$ cat config.mk
export PLATFORM = asap7
export DESIGN_NAME = relay_link_arbiter_flat
export DESIGN_NICKNAME = d
export VERILOG_FILES = /design/src/rtl/relay_link_arbiter_if.sv /design/src/rtl/relay_link_arbiter.sv /design/src/flat_wrapper.sv
export SDC_FILE = /design/constraint.sdc
export NUM_CORES = 1
export LEC_CHECK = 0
export BUFFER_PORTS_ARGS = -buffer_cell BUFx2_ASAP7_75t_R
export CAP_MARGIN = 20
export CELL_PAD_IN_SITES_DETAIL_PLACEMENT = 0
export CELL_PAD_IN_SITES_GLOBAL_PLACEMENT = 2
export CORE_AREA = 1.2 1.2 12.4 11.5
export CORNER = BC
export CTS_CLUSTER_DIAMETER = 40
export CTS_CLUSTER_SIZE = 24
export DETAILED_ROUTE_END_ITERATION = 10
export DIE_AREA = 0 0 13.6 12.7
export GPL_TIMING_DRIVEN = 0
export PLACE_DENSITY = 0.82
export SYNTH_ARGS = -nofsm -noshare
export SYNTH_HDL_FRONTEND = slang
export SYNTH_SLANG_ARGS = --single-unit
export TNS_END_PERCENT = 10
$ cat constraint.sdc
# times in ps, capacitances in fF
create_clock -name clk -period 440 [get_ports clk]
set_input_delay 44 -clock clk [delete_from_list [all_inputs] [get_ports clk]]
set_output_delay 44 -clock clk [all_outputs]
set_load 5 [all_outputs]
$ cat src/rtl/relay_link_arbiter_if.sv
// relay_link_arbiter_if: request/frame/status bundle between the two frame
// sources and the relay link arbiter.
// master = requester side, slave = arbiter side.
interface relay_link_arbiter_if #(
  parameter int DATA_W = 32
);
  logic [1:0]        req;
  logic [DATA_W-1:0] frame0;
  logic [DATA_W-1:0] frame1;
  logic [1:0]        ack;
  logic [1:0]        done;
  logic [1:0]        gnt;
  logic              busy;
  logic              data_out;

  modport master (
    output req, frame0, frame1,
    input  ack, done, gnt, busy, data_out
  );

  modport slave (
    input  req, frame0, frame1,
    output ack, done, gnt, busy, data_out
  );
endinterface

$ cat src/rtl/relay_link_arbiter.sv
// relay_link_arbiter: shares one serial relay link between the reader
// (requester 0) and the tag side (requester 1). Each granted frame is sent
// as a 32-bit preamble, a DATA_W-bit payload (MSB first), then GUARD_LEN
// idle zeros. The cycle after the frame has a one-cycle done pulse.
// Optional build macro RELAY_ARB_FIXED_PRIO_EN: requester 0 always wins
// contention; otherwise contention is resolved round-robin.
module relay_link_arbiter #(
  parameter int          DATA_W    = 32,
  parameter int          GUARD_LEN = 8,
  parameter logic [31:0] PREAMBLE  = 32'hFFFF0000
) (
  input  logic                clk,
  input  logic                reset,
  relay_link_arbiter_if.slave bus
);

  typedef enum logic [1:0] {
    S_IDLE  = 2'd0,
    S_PRE   = 2'd1,
    S_PAY   = 2'd2,
    S_GUARD = 2'd3
  } state_t;

  // Counter reload values: each state lasts (reload + 1) cycles.
  localparam logic [7:0] PRE_LAST = 8'd31;
  localparam logic [7:0] PAY_LAST = 8'(DATA_W - 1);
  localparam logic [7:0] GRD_LAST = (GUARD_LEN > 0) ? 8'(GUARD_LEN - 1) : 8'd0;

  function automatic logic [1:0] onehot(input logic idx);
    return idx ? 2'b10 : 2'b01;
  endfunction

  state_t            r_state;
  state_t            w_state_nx;
  logic [7:0]        r_cnt;
  logic [7:0]        w_cnt_nx;
  logic [DATA_W-1:0] r_shift;
  logic [DATA_W-1:0] w_shift_nx;
  logic              r_owner;
  logic              w_owner_nx;
  logic              w_win;
  logic              w_start;

  logic [1:0]        r_ack;
  logic [1:0]        r_gnt;
  logic [1:0]        r_done;
  logic              r_busy;
  logic              r_data;
  logic [1:0]        w_ack_nx;
  logic [1:0]        w_gnt_nx;
  logic [1:0]        w_done_nx;
  logic              w_busy_nx;
  logic              w_data_nx;

`ifndef RELAY_ARB_FIXED_PRIO_EN
  // Index of the most recent winner; reset to 1 so requester 0 wins first.
  logic              r_last_gnt;
`endif

  // Pick the winner among active requesters for this IDLE cycle.
  always_comb begin
    w_win = 1'b0;
`ifdef RELAY_ARB_FIXED_PRIO_EN
    w_win = ~bus.req[0];
`else
    case (bus.req)
      2'b10:   w_win = 1'b1;
      2'b11:   w_win = ~r_last_gnt;
      default: w_win = 1'b0;
    endcase
`endif
  end

  assign w_start = (r_state == S_IDLE) && (bus.req != 2'b00);

  // State, counter and payload register updates.
  always_ff @(posedge clk) begin
    if (reset) begin
      r_state <= S_IDLE;
      r_cnt   <= 8'd0;
      r_owner <= 1'b0;
    end else begin
      r_state <= w_state_nx;
      r_cnt   <= w_cnt_nx;
      r_owner <= w_owner_nx;
    end
  end

  // Round-robin history, only moves when a frame is granted.
`ifndef RELAY_ARB_FIXED_PRIO_EN
  always_ff @(posedge clk) begin
    if (reset) begin
      r_last_gnt <= 1'b1;
    end else if (w_start) begin
      r_last_gnt <= w_win;
    end
  end
`endif

  // Payload shifter is pure data and needs no reset.
  always_ff @(posedge clk) begin
    r_shift <= w_shift_nx;
  end

  // Next-state, counter, shifter and owner logic.
  always_comb begin
    w_state_nx = r_state;
    w_cnt_nx   = r_cnt;
    w_shift_nx = r_shift;
    w_owner_nx = r_owner;
    case (r_state)
      S_IDLE: begin
        if (w_start) begin
          w_state_nx = S_PRE;
          w_cnt_nx   = PRE_LAST;
          w_shift_nx = w_win ? bus.frame1 : bus.frame0;
          w_owner_nx = w_win;
        end
      end
      S_PRE: begin
        if (r_cnt == 8'd0) begin
          w_state_nx = S_PAY;
          w_cnt_nx   = PAY_LAST;
        end else begin
          w_cnt_nx = r_cnt - 8'd1;
        end
      end
      S_PAY: begin
        if (r_cnt == 8'd0) begin
          if (GUARD_LEN == 0) begin
            w_state_nx = S_IDLE;
          end else begin
            w_state_nx = S_GUARD;
            w_cnt_nx   = GRD_LAST;
          end
        end else begin
          w_cnt_nx   = r_cnt - 8'd1;
          w_shift_nx = r_shift << 1;
        end
      end
      S_GUARD: begin
        if (r_cnt == 8'd0) begin
          w_state_nx = S_IDLE;
        end else begin
          w_cnt_nx = r_cnt - 8'd1;
        end
      end
      default: w_state_nx = S_IDLE;
    endcase
  end

  // Output values for the coming cycle, derived from the next state so
  // that every output can be registered without an extra cycle of lag.
  always_comb begin
    w_data_nx = 1'b0;
    w_ack_nx  = 2'b00;
    w_gnt_nx  = 2'b00;
    w_done_nx = 2'b00;
    w_busy_nx = 1'b0;
    case (w_state_nx)
      S_PRE:   w_data_nx = PREAMBLE[w_cnt_nx[4:0]];
      S_PAY:   w_data_nx = w_shift_nx[DATA_W-1];
      default: w_data_nx = 1'b0;
    endcase
    if (w_state_nx != S_IDLE) begin
      w_busy_nx = 1'b1;
      w_gnt_nx  = onehot(w_owner_nx);
    end
    if (w_start) begin
      w_ack_nx = onehot(w_win);
    end
    if ((r_state != S_IDLE) && (w_state_nx == S_IDLE)) begin
      w_done_nx = onehot(r_owner);
    end
  end

  // Registered outputs; reset drops everything to zero with no done pulse.
  always_ff @(posedge clk) begin
    if (reset) begin
      r_ack  <= 2'b00;
      r_gnt  <= 2'b00;
      r_done <= 2'b00;
      r_busy <= 1'b0;
      r_data <= 1'b0;
    end else begin
      r_ack  <= w_ack_nx;
      r_gnt  <= w_gnt_nx;
      r_done <= w_done_nx;
      r_busy <= w_busy_nx;
      r_data <= w_data_nx;
    end
  end

  assign bus.ack      = r_ack;
  assign bus.gnt      = r_gnt;
  assign bus.done     = r_done;
  assign bus.busy     = r_busy;
  assign bus.data_out = r_data;

endmodule

$ cat src/flat_wrapper.sv
// flat-port wrapper written by rule: the top's interface ports become plain ports
module relay_link_arbiter_flat 
#(
  parameter int          DATA_W    = 32,
  parameter int          GUARD_LEN = 8,
  parameter logic [31:0] PREAMBLE  = 32'hFFFF0000
)
  (clk, reset, bus_req, bus_frame0, bus_frame1, bus_ack, bus_done, bus_gnt, bus_busy, bus_data_out);
  relay_link_arbiter_if #(.DATA_W(DATA_W)) bus_i ();
  input  logic clk;
  input  logic reset;
  input wire logic [$bits(bus_i.req)-1:0] bus_req;
  input wire logic [$bits(bus_i.frame0)-1:0] bus_frame0;
  input wire logic [$bits(bus_i.frame1)-1:0] bus_frame1;
  output wire logic [$bits(bus_i.ack)-1:0] bus_ack;
  output wire logic [$bits(bus_i.done)-1:0] bus_done;
  output wire logic [$bits(bus_i.gnt)-1:0] bus_gnt;
  output wire logic [$bits(bus_i.busy)-1:0] bus_busy;
  output wire logic [$bits(bus_i.data_out)-1:0] bus_data_out;
  assign bus_i.req = bus_req;
  assign bus_i.frame0 = bus_frame0;
  assign bus_i.frame1 = bus_frame1;
  assign bus_ack = bus_i.ack;
  assign bus_done = bus_i.done;
  assign bus_gnt = bus_i.gnt;
  assign bus_busy = bus_i.busy;
  assign bus_data_out = bus_i.data_out;
  relay_link_arbiter #(.DATA_W(DATA_W), .GUARD_LEN(GUARD_LEN), .PREAMBLE(PREAMBLE)) u_core (.clk(clk), .reset(reset), .bus(bus_i));
endmodule
Word-level counts from Yosys, hierarchy flattened --
Memory sizes are Yosys's and may differ from the RTL's. Cells that the tools add are included.
Word-level totals: bits in registers 52, ROM bits 32, bits of input ports 68, logic and storage cells 66, memories kept 1
Cells by class: add/subtract/negate cells 1, $lt $le $gt $ge 1, equality and inequality tests 10, multiplexer cells 23, bitwise operators 4, reduce and logical (&&, ||, !) cells 14
Memories:
- (name not given) | words 32, bits a word 1, read ports 1, clocked after memory_dff 0, wr ports 0, line relay_link_arbiter.sv:161 | S_PRE: w_data_nx = PREAMBLE[w_cnt_nx[4:0]];
Operator list (count):
- 32-bit two-way mux | 3
- 32-bit one-hot mux with 2 select lines | 1
- 8-bit two-way mux | 4
- 8-bit one-hot mux with 4 select lines | 1
- 2-bit two-way mux | 7
- 2-bit equality test, second input constant | 5
- 8-bit logical NOT | 1
- 2-bit one-hot mux with 4 select lines | 1
- 2-bit nonzero test | 4
- 8-bit by 1-bit subtractor with 8-bit output, second input constant | 1
- 5-bit by 6-bit < comparator with 1-bit output, second input constant | 1
- 2-bit OR reduction | 3
- 2-bit by 1-bit equality test with 1-bit output, second input constant | 2
- 2-bit logical NOT | 2
- 1-bit two-way mux | 4
- 2-bit != test, second input constant | 2
- 1-bit NOT | 4
- 1-bit one-hot mux with 2 select lines | 2
- 3-bit AND reduction | 1
- 1-bit logical AND | 2
- 2-bit by 1-bit != test with 1-bit output, second input constant | 1
- 2-bit AND reduction | 1

Longest topological paths before layout --
Gate-level depths: netlist of the first run.
word-level depth 8, mapped depth 7

Least setup slack after synthesis of the first run --
Ideal clock, no wire load.
kind register to register, start point register u_core.r_cnt[2], end point register u_core.r_cnt[3], setup time 14.9 ps, arrival 184.1 ps, setup slack 241.0 ps, cell stages (with the launch flop) 7, buffers on the path 1, cell sequence DFFHQNx1 AND4x2 AND4x2 AO21x2 BUFx6f AO221x1 AND2x4
On the way: cells in the longest elaborated chain, start to end 3
Ends and longest elaborated chain:
- from (decl) | line relay_link_arbiter.sv:35 | logic [7:0] r_cnt;
- from (signal assigned) | line relay_link_arbiter.sv:84 | r_cnt <= w_cnt_nx;
- 8-bit by 1-bit subtractor with 8-bit output / 8-bit logical NOT (equally long branches)
- 8-bit two-way mux (on tied branches) | line relay_link_arbiter.sv:142, relay_link_arbiter.sv:121, relay_link_arbiter.sv:129
- 8-bit one-hot mux with 4 select lines (*) | line relay_link_arbiter.sv:111 | case (r_state)
Every way passes the cells marked *; elsewhere a longest branch is shown, timed or not. The select of a mux whose other input is x is not followed. A chain may end at the register's enable or synchronous reset.

Final worst setup path of the first run --
start point register u_core.r_cnt[2], end point register u_core.r_shift[9]
On the way: cells in the longest elaborated chain, start to end 3
Ends and longest elaborated chain:
- 8-bit logical NOT | line relay_link_arbiter.sv:129 | if (r_cnt == 8'd0) begin
- 2-bit != test (no source line)
- 3-bit AND reduction (no source line)
- to (signal assigned) | line relay_link_arbiter.sv:102 | r_shift <= w_shift_nx;
- to (decl) | line relay_link_arbiter.sv:37 | logic [DATA_W-1:0] r_shift;
No other way between the ends.

==> run metrics, run 1 <==
Crit path required time=475 ps; critical path launch point=u_core.r_cnt[2]; predominant post-synthesis flop cell=DFFHQNx1; clk root buf=BUFx4; cell taking the most area after synthesis=DFFHQNx1; setup bufs post-CTS=0; CP max stage cell=DFFHQNx1; WL final=827 µm; clock sink count=52; R2R Path Start=u_core.r_cnt[2]; Post-Syn Instances=320; M4 Wirelength=60 µm; vias in the first global route=between 3000 and 4000; iteration-0 DRC count of the detailed router=69; # nets final=470; wire length per cell=1.74 µm; post-DR vias/cell=between 6 and 7; # rows=37; Antenna Cells=0; critical path class=reg2reg; Starting Density=a little over a third; DRT antenna net count=0; Syn Area/Cell=0.127 µm²; Netlist Area Pre-Place=40.5 µm²; DRT Pass-1 Iters=4; Critical Path Source Type=flop; CP max stage delay=54 ps; GRT Total Usage=5.99%; depth of the CTS H-tree=2; largest net degree at the start of global routing=15; critical path buffer and inverter count=1; Leakage Power=28.8 nW; synth cell count leaders=68 x AND2x2, 52 x DFFHQNx1, 50 x INVx1, 38 x AO21x1, 30 x AO221x2; Pins Over Slew Limit=0; Clock Skew=~3.5 ps; M2 WL=about 370 µm; hpwl dp=640 µm; Worst slew margin=82.0%; setup ws final=236 ps; total CTS buffers=5; Setup Viol. Count Final=0; hold path start=reset; synth unique cells=35; critical path's top delay family=simple AND/OR/NAND/NOR gates; yosys warns=1; Hold WC Path Type=in2reg; I/O Pins=between 70 and 80; Levels on crit path=6; Seq/Total Area, Yosys=between 30 and 40%; count leader, synth=AND2x2; worst-path cell chain=AND4x2 > AOI211x1 > NOR2x2 > BUFx6f > AND2x2 > AO221x2; RePlAce Congestion=between 0.5 and 0.6; CTS tree=done; Max Freq=slightly below 5000 MHz; Die Y=12.7 µm; area delta synth->final=20.8%; post_cts resized=0; Reg clk slew, reported paths=about 20 ps; final setup TNS=0 ps; GRT overflow=0; post-synth top area share=37.5%; Vias=2926; Port Buffers=75; Place WS=between 200 and 250 ps; Net Count, Synth=between 300 and 400; chip width=between 10 and 15 µm; number of max-cap violations=0; fin crit share=46.5%; RSZ-0062 raised after global routing=false; Async SR Flop Fraction=0%; CP endpoint kind=flop; CTS hold repair buffers=0; M3 wire len=348 µm; die area=173 µm²; first-pass GRT wire length=1370 µm; share of layout cells above drive strength 1=between 50% and 60%; FF+latch count, synth=52; cell area power density=~13000 nW/µm²; Longest Clk Path Bufs=2; crit path time final=a little over 200 ps; CP Max Fanout=10; largest vdd supply drop=0.00355 V; CP Capture Point=u_core.r_shift[9]; Area contributors post-synth=DFFHQNx1 37%, AND2x2 15%, AO221x2 12%; status=complete, no violations; Worst Tran Pin Value=approximately 58 ps; reg2reg end=u_core.r_shift[9]; DRC viols=0; crit path DAT=240 ps; core region area=around 110 µm²; Filler cells=624; final hold violation count=0; FF-to-FF path depth=6; r2r setup slk=236 ps; Skew-Pair Late Insertion Delay=44 ps
-- metrics by stage --
step | hold slack, ps | instance area [µm²] | utilization [%] | instances | power, mW
floorplan | 35.8 | 40.5 | - | 320 | 0.495
global placement | 36.4 | 48.1 | 43.3 | 469 | 0.531
detailed placement | 36.7 | 48.1 | 43.3 | 469 | 0.533
CTS | 11.2 | 48.9 | 44.0 | 476 | 0.629
global route | 11.4 | 48.9 | 44.0 | 476 | 0.647
finish | 12.7 | 48.9 | 44.0 | 476 | 0.625
-- layout make-up --
type                            instances  area (µm²)  share of cell area, %
Multi-Input combinational cell        197        21.3                   43.5
Timing Repair Buffer                   75        5.47                   11.2
Clock buffer                            7       0.816                   1.67
Inverter                               51        2.25                   4.59
Tap cell                               74        2.16                   4.41
Buffer                                 20        1.78                   3.64
Sequential cell                        52        15.2                   31.0
-- per-layer routing --
metal / GRT usage [%] / part of all wire, % / vias to the layer above
M5: 2.72 / 6.4 / 0
M6: 0 / 0 / 0
M2: 14.4 / 44 / 1512
M7: 0 / 0 / -
M4: 1.70 / 7.3 / 43
M1: - / - / 1245
M3: 10.7 / 42 / 126
-- cell families after synthesis --
| logic type | count (synthesis) | share of synthesized area [%] |
|---|---|---|
| simple gates | 103 | 23.8 |
| xor+xnor | 4 | 1.58 |
| buf+inv | 71 | 9.94 |
| flops | 52 | 37.5 |
| compound gates | 90 | 27.2 |
-- registers in the layout, indices dropped and copies added, names as in the netlist, 2 cells and up --
signal,count
u_core.r_shift,32
u_core.r_cnt,8
u_core.bus.ack,2
u_core.bus.done,2
u_core.bus.gnt,2
u_core.r_state,2
-- worst reg2reg max path, stage delays in order (launching register included) --
cell and delay (ps):
DFFHQNx1 54, AND4x2 39, AOI211x1 35, NOR2x2 20
BUFx6f 18, AND2x2 16, AO221x2 15
-- layout by cell type, fill, tap and decap left out, types with 5 or more instances in the layout --
cell type	netlist	final
AO221x2	30	30
INVx1	50	50
AO21x1	38	38
AND3x1	6	6
OAI21x1	7	7
DFFHQNx1	52	52
NOR2x1	6	6
BUFx4	0	5
AND2x2	68	68
BUFx2	14	90
-- where the power goes --
group	switching (mW)	internal (mW)	leakage [nW]
Clock	0.0547	0.0457	0.652
Sequential	0.0197	0.257	8.18
Combinational	0.113	0.135	19.9
-- worst min path at each step --
stage / end / cells past startpoint / slack (ps)
2_1_floorplan: u_core.bus.done[1] / 1 / 36
3_3_place_gp: u_core.bus.done[1] / 1 / 36
3_5_place_dp: u_core.bus.done[1] / 1 / 37
4_1_cts: u_core.r_state[1] / 2 / 11
5_1_grt: u_core.r_state[1] / 2 / 11
6_report: u_core.r_state[1] / 2 / 13
No activity file was read; power rests on OpenSTA's default activity.
==> inputs of run 2 (changes only) <==
--- a/config.mk
+++ b/config.mk
@@ -9,14 +9,14 @@
 export CAP_MARGIN = 20
 export CELL_PAD_IN_SITES_DETAIL_PLACEMENT = 0
 export CELL_PAD_IN_SITES_GLOBAL_PLACEMENT = 2
-export CORE_AREA = 1.2 1.2 12.4 11.5
+export CORE_AREA = 1.2 1.2 12.9 11.9
 export CORNER = BC
 export CTS_CLUSTER_DIAMETER = 40
 export CTS_CLUSTER_SIZE = 24
 export DETAILED_ROUTE_END_ITERATION = 10
-export DIE_AREA = 0 0 13.6 12.7
+export DIE_AREA = 0 0 14.1 13.1
 export GPL_TIMING_DRIVEN = 0
-export PLACE_DENSITY = 0.82
+export PLACE_DENSITY = 0.77
 export SYNTH_ARGS = -nofsm -noshare
 export SYNTH_HDL_FRONTEND = slang
 export SYNTH_SLANG_ARGS = --single-unit
==> constraint.sdc (replaced) <==
# times in ps, capacitances in fF
create_clock -name clk -period 200 [get_ports clk]
set_input_delay 20 -clock clk [delete_from_list [all_inputs] [get_ports clk]]
set_output_delay 20 -clock clk [all_outputs]
set_load 5 [all_outputs]
==> run 2 against run 1 <==
Against the previous run: maximum frequency grew 3.9%; clock power increased by 130%; worst hold slack worse by 11 ps; largest cell class unchanged; via count rose by 1.5%; power increased by 120%; largest power group unchanged; critical path depth unchanged; sequential share of layout area decreased by 0.65 points; first-iteration DRC count rose by 35%.
==> run metrics, run 2 (same netlist as run 1, synthesis figures left out) <==
Worst slew margin=83.7% (+1.6 points); most frequent cells in the layout=92 x BUFx2, 68 x AND2x2, 50 x INVx1, 50 x DFFHQNx1, 38 x AO21x1; fin util=41.0% (-3.1 points); worst-path cell chain=AND4x2 > AND4x2 > AO21x2 > BUFx6f > AO221x1 > AND2x4; Leakage Power=29.7 nW (+3.4%); DRT Pass-1 Iters=4 (unchanged); CP max stage delay=49 ps (-5 ps); CTS tree=done; RSZ-0062 raised after global routing=false; GRT overflow=0 (unchanged); CP endpoint kind=flop; area delta synth->final=23.7%; die area=185 µm² (+6.9%); Clock Skew=3.13 ps (-0.387 ps); Skew-Pair Late Insertion Delay=44 ps (about the same); Setup Viol. Count Final=0 (unchanged); chip width=14.1 µm (+3.7%); number of max-cap violations=0 (unchanged); dpl cell area=48.2 µm² (+0.24%); Filler cells=682 (+9.3%); WL final=853 µm (+3.1%); vias in the first global route=2897 (-4.8%); CP Max Fanout=7 (-3); share of layout cells above drive strength 1=56.8% (+1.8 points); I/O Pins=76 (unchanged); CP max stage cell=DFFHQNx1; DRT antenna net count=0 (unchanged); critical path's top delay family=simple AND/OR/NAND/NOR gates; Pins Over Slew Limit=0 (unchanged); Antenna Cells=0 (unchanged); Longest Clk Path Bufs=2 (unchanged); post-DR vias/cell=6.04 (-1.8%); Port Buffers=75 (unchanged); hpwl dp=650 µm (+1.4%); fin crit share=98.4% (+52 points); Max Freq=5080 MHz (+3.9%); Vias=2970 (+1.5%); Reg clk slew, reported paths=21 ps (about the same); commonest non-fill, non-tap cell in the layout=BUFx2; cell area power density=28100 nW/µm² (+120%); core region area=122 µm² (+10%); largest registers=u_core.r_shift x32, u_core.r_cnt x8; Final Cell Area=50.1 µm² (+2.4%); DP Cell Count=473 (+0.85%); first-pass GRT wire length=1350 µm (-1.7%); Worst Tran Pin Value=52.3 ps (-5.26 ps); hold slack=1.98 ps (-10.7 ps); Non-Filler Instances=492 (+3.4%); Largest register FFs=32 (unchanged); depth of the CTS H-tree=2 (unchanged); critical path class=reg2reg; Die Y=13.1 µm (+3.1%); clk root buf=BUFx4; most used cell, CP=AND4x2; Biggest register=u_core.r_shift; RePlAce Congestion=0.521 (+0.95%); largest vdd supply drop=0.00513 V (+44%); wire length per cell=1.73 µm (-0.21%); GRT Total Usage=5.66% (-0.33 points); total CTS buffers=5 (unchanged); Starting Density=33.1% (-3.3 points); status=complete, no violations; clock sink count=52 (unchanged); iteration-0 DRC count of the detailed router=93 (+35%); crit path time final=197 ps (-7.61 ps); critical path buffer and inverter count=1 (unchanged); Crit path required time=237 ps (-238 ps); largest net degree at the start of global routing=16 (+1); Critical Path Source Type=flop; # rows=39 (+5.4%); crit path DAT=234 ps (-6 ps); # nets final=481 (+2.3%); final hold violation count=0 (unchanged); Hold WC Path Type=in2reg; DRC viols=0 (unchanged)
==> run 2: path summary, 6_finish.rpt <==
check / start / end / slack, ps / cells after the start
max: u_core.r_cnt[5] / u_core.r_cnt[3] / 3 / 6
min: bus_frame0[31] / u_core.r_shift[31] / 2 / 3
max reg2reg: u_core.r_cnt[5] / u_core.r_cnt[3] / 3 / 6
min reg2reg: u_core.r_owner / u_core.bus.done[1] / 38 / 1
==> run 2: stage by stage <==
| stage | setup WS, ps | setup TNS [ps] | power (mW) |
|---|---|---|---|
| detailed placement | -7.13 | -196 | 1.17 |
| global placement | -6.89 | -195 | 1.17 |
| finish | 3.19 | 0 | 1.41 |
| floorplan | 1.02 | 0 | 1.09 |
| CTS | 1.26 | 0 | 1.40 |
| global route | 0.505 | 0 | 1.46 |
==> run 2: metal layers <==
layer / wire length, µm / part of all wire, % / global-route usage [%] / vias up
M3: 377 / 44 / 10.6 / 129
M6: 0 / 0 / 0 / 0
M2: 377 / 44 / 13.6 / 1527
M7: 0 / 0 / 0 / -
M4: 61 / 7.2 / 1.82 / 46
M5: 37 / 4.3 / 1.71 / 0
M1: - / - / - / 1268
==> run 2: cell type report <==
type                            instances  area, µm²  area share, %
Timing Repair Buffer                   86       6.40           12.8
Inverter                               51       2.25           4.48
Tap cell                               78       2.27           4.54
Clock inverter                          1     0.0729          0.146
Clock buffer                            7      0.816           1.63
Sequential cell                        52       15.2           30.3
Multi-Input combinational cell        197       21.3           42.5
Buffer                                 20       1.78           3.55
==> run 2: worst register-to-register path, delay by kind of cell (launching register included) <==
kind                   cells  stage delay (ps)
AOI/OAI and AO/OA          2               41
buffers and inverters      1               15
DFF                        1               49
and+or+nand+nor            3               86
==> run 2: where the power goes <==
part           internal (mW)  switching (mW)
Clock                  0.103           0.126
Sequential             0.566          0.0365
Combinational          0.315           0.259
Total                  0.984           0.421
==> run 2: timing repair <==
action | CTS | global route
setup buffers | 3 | 6
pin swaps | 0 | 2
hold buffers | 2 | 0
endpoints found under the setup margin | 31 | 31
resized for setup | 2 | 0
hold endpoints to repair | 1 | 0
==> inputs of run 3 (changes only) <==
--- a/config.mk
+++ b/config.mk
@@ -17,6 +17,7 @@
 export DIE_AREA = 0 0 14.1 13.1
 export GPL_TIMING_DRIVEN = 0
 export PLACE_DENSITY = 0.77
+export SETUP_SLACK_MARGIN = 10.0
 export SYNTH_ARGS = -nofsm -noshare
 export SYNTH_HDL_FRONTEND = slang
 export SYNTH_SLANG_ARGS = --single-unit
==> run 3 against run 2 <==
Against the previous run: core utilization up 0.20 points; worst hold slack better by 0.49 ps; clock skew up 0.80 ps; critical path depth unchanged; count of clock-buffer cells in the layout unchanged; final area up 0.49%; sequential power about the same; first-iteration DRC count down 30%; power up 0.38%; register-to-register slack better by 8 ps; worst setup slack better by 7.9 ps; via count down 0.30%; critical path type unchanged; largest cell class unchanged; highest routed layer unchanged.
==> run metrics, run 3 (same netlist as run 1, synthesis figures left out) <==
I/O Pins=76 (unchanged); largest vdd supply drop=0.00598 V (+17%); status=complete, no violations; depth of the CTS H-tree=2 (unchanged); R2R Path Start=u_core.r_cnt[2]; CP Max Fanout=10 (+3); WL final=838 µm (-1.8%); RePlAce Congestion=0.522 (+0.12%); Worst Tran Pin Value=50.5 ps (-1.79 ps); Vias=2961 (-0.30%); setup ws final=11.1 ps (+7.89 ps); RSZ-0062 raised after global routing=true; Port Buffers=75 (unchanged); fin crit share=94.5% (-3.9 points); switching portion of total power=30.0% (about the same); Hold WC Path Type=in2reg; crit path DAT=225 ps (-10 ps); NetSw=0.423 mW (+0.35%); cell area power density=28000 nW/µm² (-0.12%); chip width=14.1 µm (unchanged); worst-path cell chain=AND4x2 > AOI211x1 > NOR2x2 > BUFx6f > AND2x2 > AO221x2; logic gate share of total power=41.1% (+0.3 points); vias in the first global route=3000 (+3.6%); total CTS buffers=5 (unchanged); # rows=39 (unchanged); fin util=41.2% (+0.20 points); reg2reg end=u_core.r_shift[15]; M3 wire len=371 µm (-1.6%); internal cell power=0.988 mW (+0.39%); Pins Over Slew Limit=0 (unchanged); first-pass GRT wire length=1320 µm (-1.8%); die area=185 µm² (unchanged); largest net degree at the start of global routing=16 (unchanged); GRT overflow=0 (unchanged); commonest non-fill, non-tap cell in the layout=BUFx2; most frequent cells in the layout=91 x BUFx2, 67 x AND2x2, 50 x INVx1, 50 x DFFHQNx1, 38 x AO21x1; number of max-cap violations=0 (unchanged); DRC viols=0 (unchanged); CP endpoint kind=flop; DRT Pass-1 Iters=4 (unchanged); Clock Skew=3.93 ps (+0.800 ps); Largest register FFs=32 (unchanged); M4 Wirelength=55 µm (-9.8%); Worst slew margin=84.2% (+0.56 points); wire length per cell=1.70 µm (-2.2%); hold path start=bus_frame0[31]; final hold violation count=0 (unchanged); final setup TNS=0 ps (unchanged); CP max stage cell=DFFHQNx2; power share of the sequential group=42.5% (-0.4 points); largest registers=u_core.r_shift x32, u_core.r_cnt x8; Biggest register=u_core.r_shift; Reg clk slew, reported paths=24 ps (+3 ps); share of layout cells above drive strength 1=57.0% (+0.21 points); clock power share=16.4% (about the same); Leakage Power=30.1 nW (+1.4%); Starting Density=33.1% (unchanged); Place WS=-5.29 ps (+1.84 ps); hold path cells=3 (unchanged); Critical Path Source Type=flop; iteration-0 DRC count of the detailed router=65 (-30%); critical path class=reg2reg; Max Freq=5290 MHz (+4.2%); core region area=122 µm² (unchanged); r2r setup slk=11 ps (+8 ps); clock sink count=52 (unchanged); # nets final=483 (+0.42%); post-DR vias/cell=5.99 (-0.71%); Filler cells=663 (-2.8%); clk root buf=BUFx4; area delta synth->final=24.3%; Die Y=13.1 µm (unchanged); FF-to-FF path depth=6 (unchanged); hpwl dp=643 µm (-1.1%); DRT antenna net count=0 (unchanged); Skew-Pair Late Insertion Delay=45 ps (about the same); M2 WL=366 µm (-2.9%); Antenna Cells=0 (unchanged); Crit path required time=236 ps (-2 ps); CTS tree=done; GRT Total Usage=5.55% (-0.12 points); Longest Clk Path Bufs=2 (unchanged); Setup Viol. Count Final=0 (unchanged); crit path time final=189 ps (-7.89 ps); hold slack=2.48 ps (+0.493 ps); CP max stage delay=45 ps (-4 ps); hold endpoint=u_core.r_shift[31]
-- run 3: per-layer routing --
| metal | vias to the layer above | GRT usage (%) | share of wire [%] |
|---|---|---|---|
| M1 | 1272 | - | - |
| M2 | 1505 | 12.9 | 44 |
| M3 | 134 | 10.5 | 44 |
| M4 | 50 | 1.67 | 6.6 |
| M5 | 0 | 1.96 | 5.3 |
| M6 | 0 | 0 | 0 |
| M7 | - | 0 | 0 |
-- run 3: worst max-delay path by stage --
stage | start | endpoint | slack, ps | cells past startpoint
CTS | u_core.r_cnt[2] | u_core.r_cnt[3] | 10 | 6
finish | u_core.r_cnt[2] | u_core.r_shift[15] | 11 | 6
floorplan | u_core.r_cnt[2] | u_core.r_cnt[3] | 2 | 6
detailed placement | u_core.r_cnt[2] | u_core.r_cnt[3] | -5 | 6
global placement | u_core.r_cnt[2] | u_core.r_shift[20] | -5 | 6
global route | u_core.r_cnt[2] | u_core.r_shift[16] | 6 | 6
-- run 3: through the flow --
| step | total power [mW] | std cells | cell area [µm²] |
|---|---|---|---|
| after floorplan | 1.09 | 320 | 40.6 |
| after global placement | 1.17 | 473 | 48.3 |
| after detailed placement | 1.17 | 473 | 48.3 |
| after CTS | 1.41 | 491 | 50.1 |
| after global routing | 1.46 | 494 | 50.3 |
| final | 1.41 | 494 | 50.3 |
-- run 3: power by group through the flow --
| stage | Clock [mW] | Combinational (mW) | Sequential (mW) |
|---|---|---|---|
| global route | 0.244 | 0.610 | 0.605 |
| floorplan | 0 | 0.471 | 0.620 |
| detailed placement | 0 | 0.550 | 0.625 |
| finish | 0.231 | 0.580 | 0.600 |
| global placement | 0 | 0.548 | 0.625 |
| CTS | 0.235 | 0.577 | 0.601 |
-- run 3: layout make-up --
class | instances | area, µm² | share of cell area (%)
Inverter | 51 | 2.25 | 4.46
Clock inverter | 1 | 0.0729 | 0.145
Sequential cell | 52 | 15.2 | 30.2
Tap cell | 78 | 2.27 | 4.52
Buffer | 20 | 1.79 | 3.56
Timing Repair Buffer | 88 | 6.58 | 13.1
Clock buffer | 7 | 0.816 | 1.62
Multi-Input combinational cell | 197 | 21.4 | 42.4
-- run 3: timing repair --
action                                 4_1_cts  5_1_grt
pin swaps                                    0        2
resized for setup                            1        1
setup buffers                                8        3
endpoints found under the hold margin        1        0
setup endpoints to repair                   32       34
hold buffers                                 2        0
-- run 3: worst max-delay path, delay by kind of cell (launching register included) --
kind | cells | cell delay (ps)
DFF | 1 | 45
AOI/OAI and AO/OA | 2 | 47
buffers and inverters | 1 | 18
and+or+nand+nor | 3 | 67
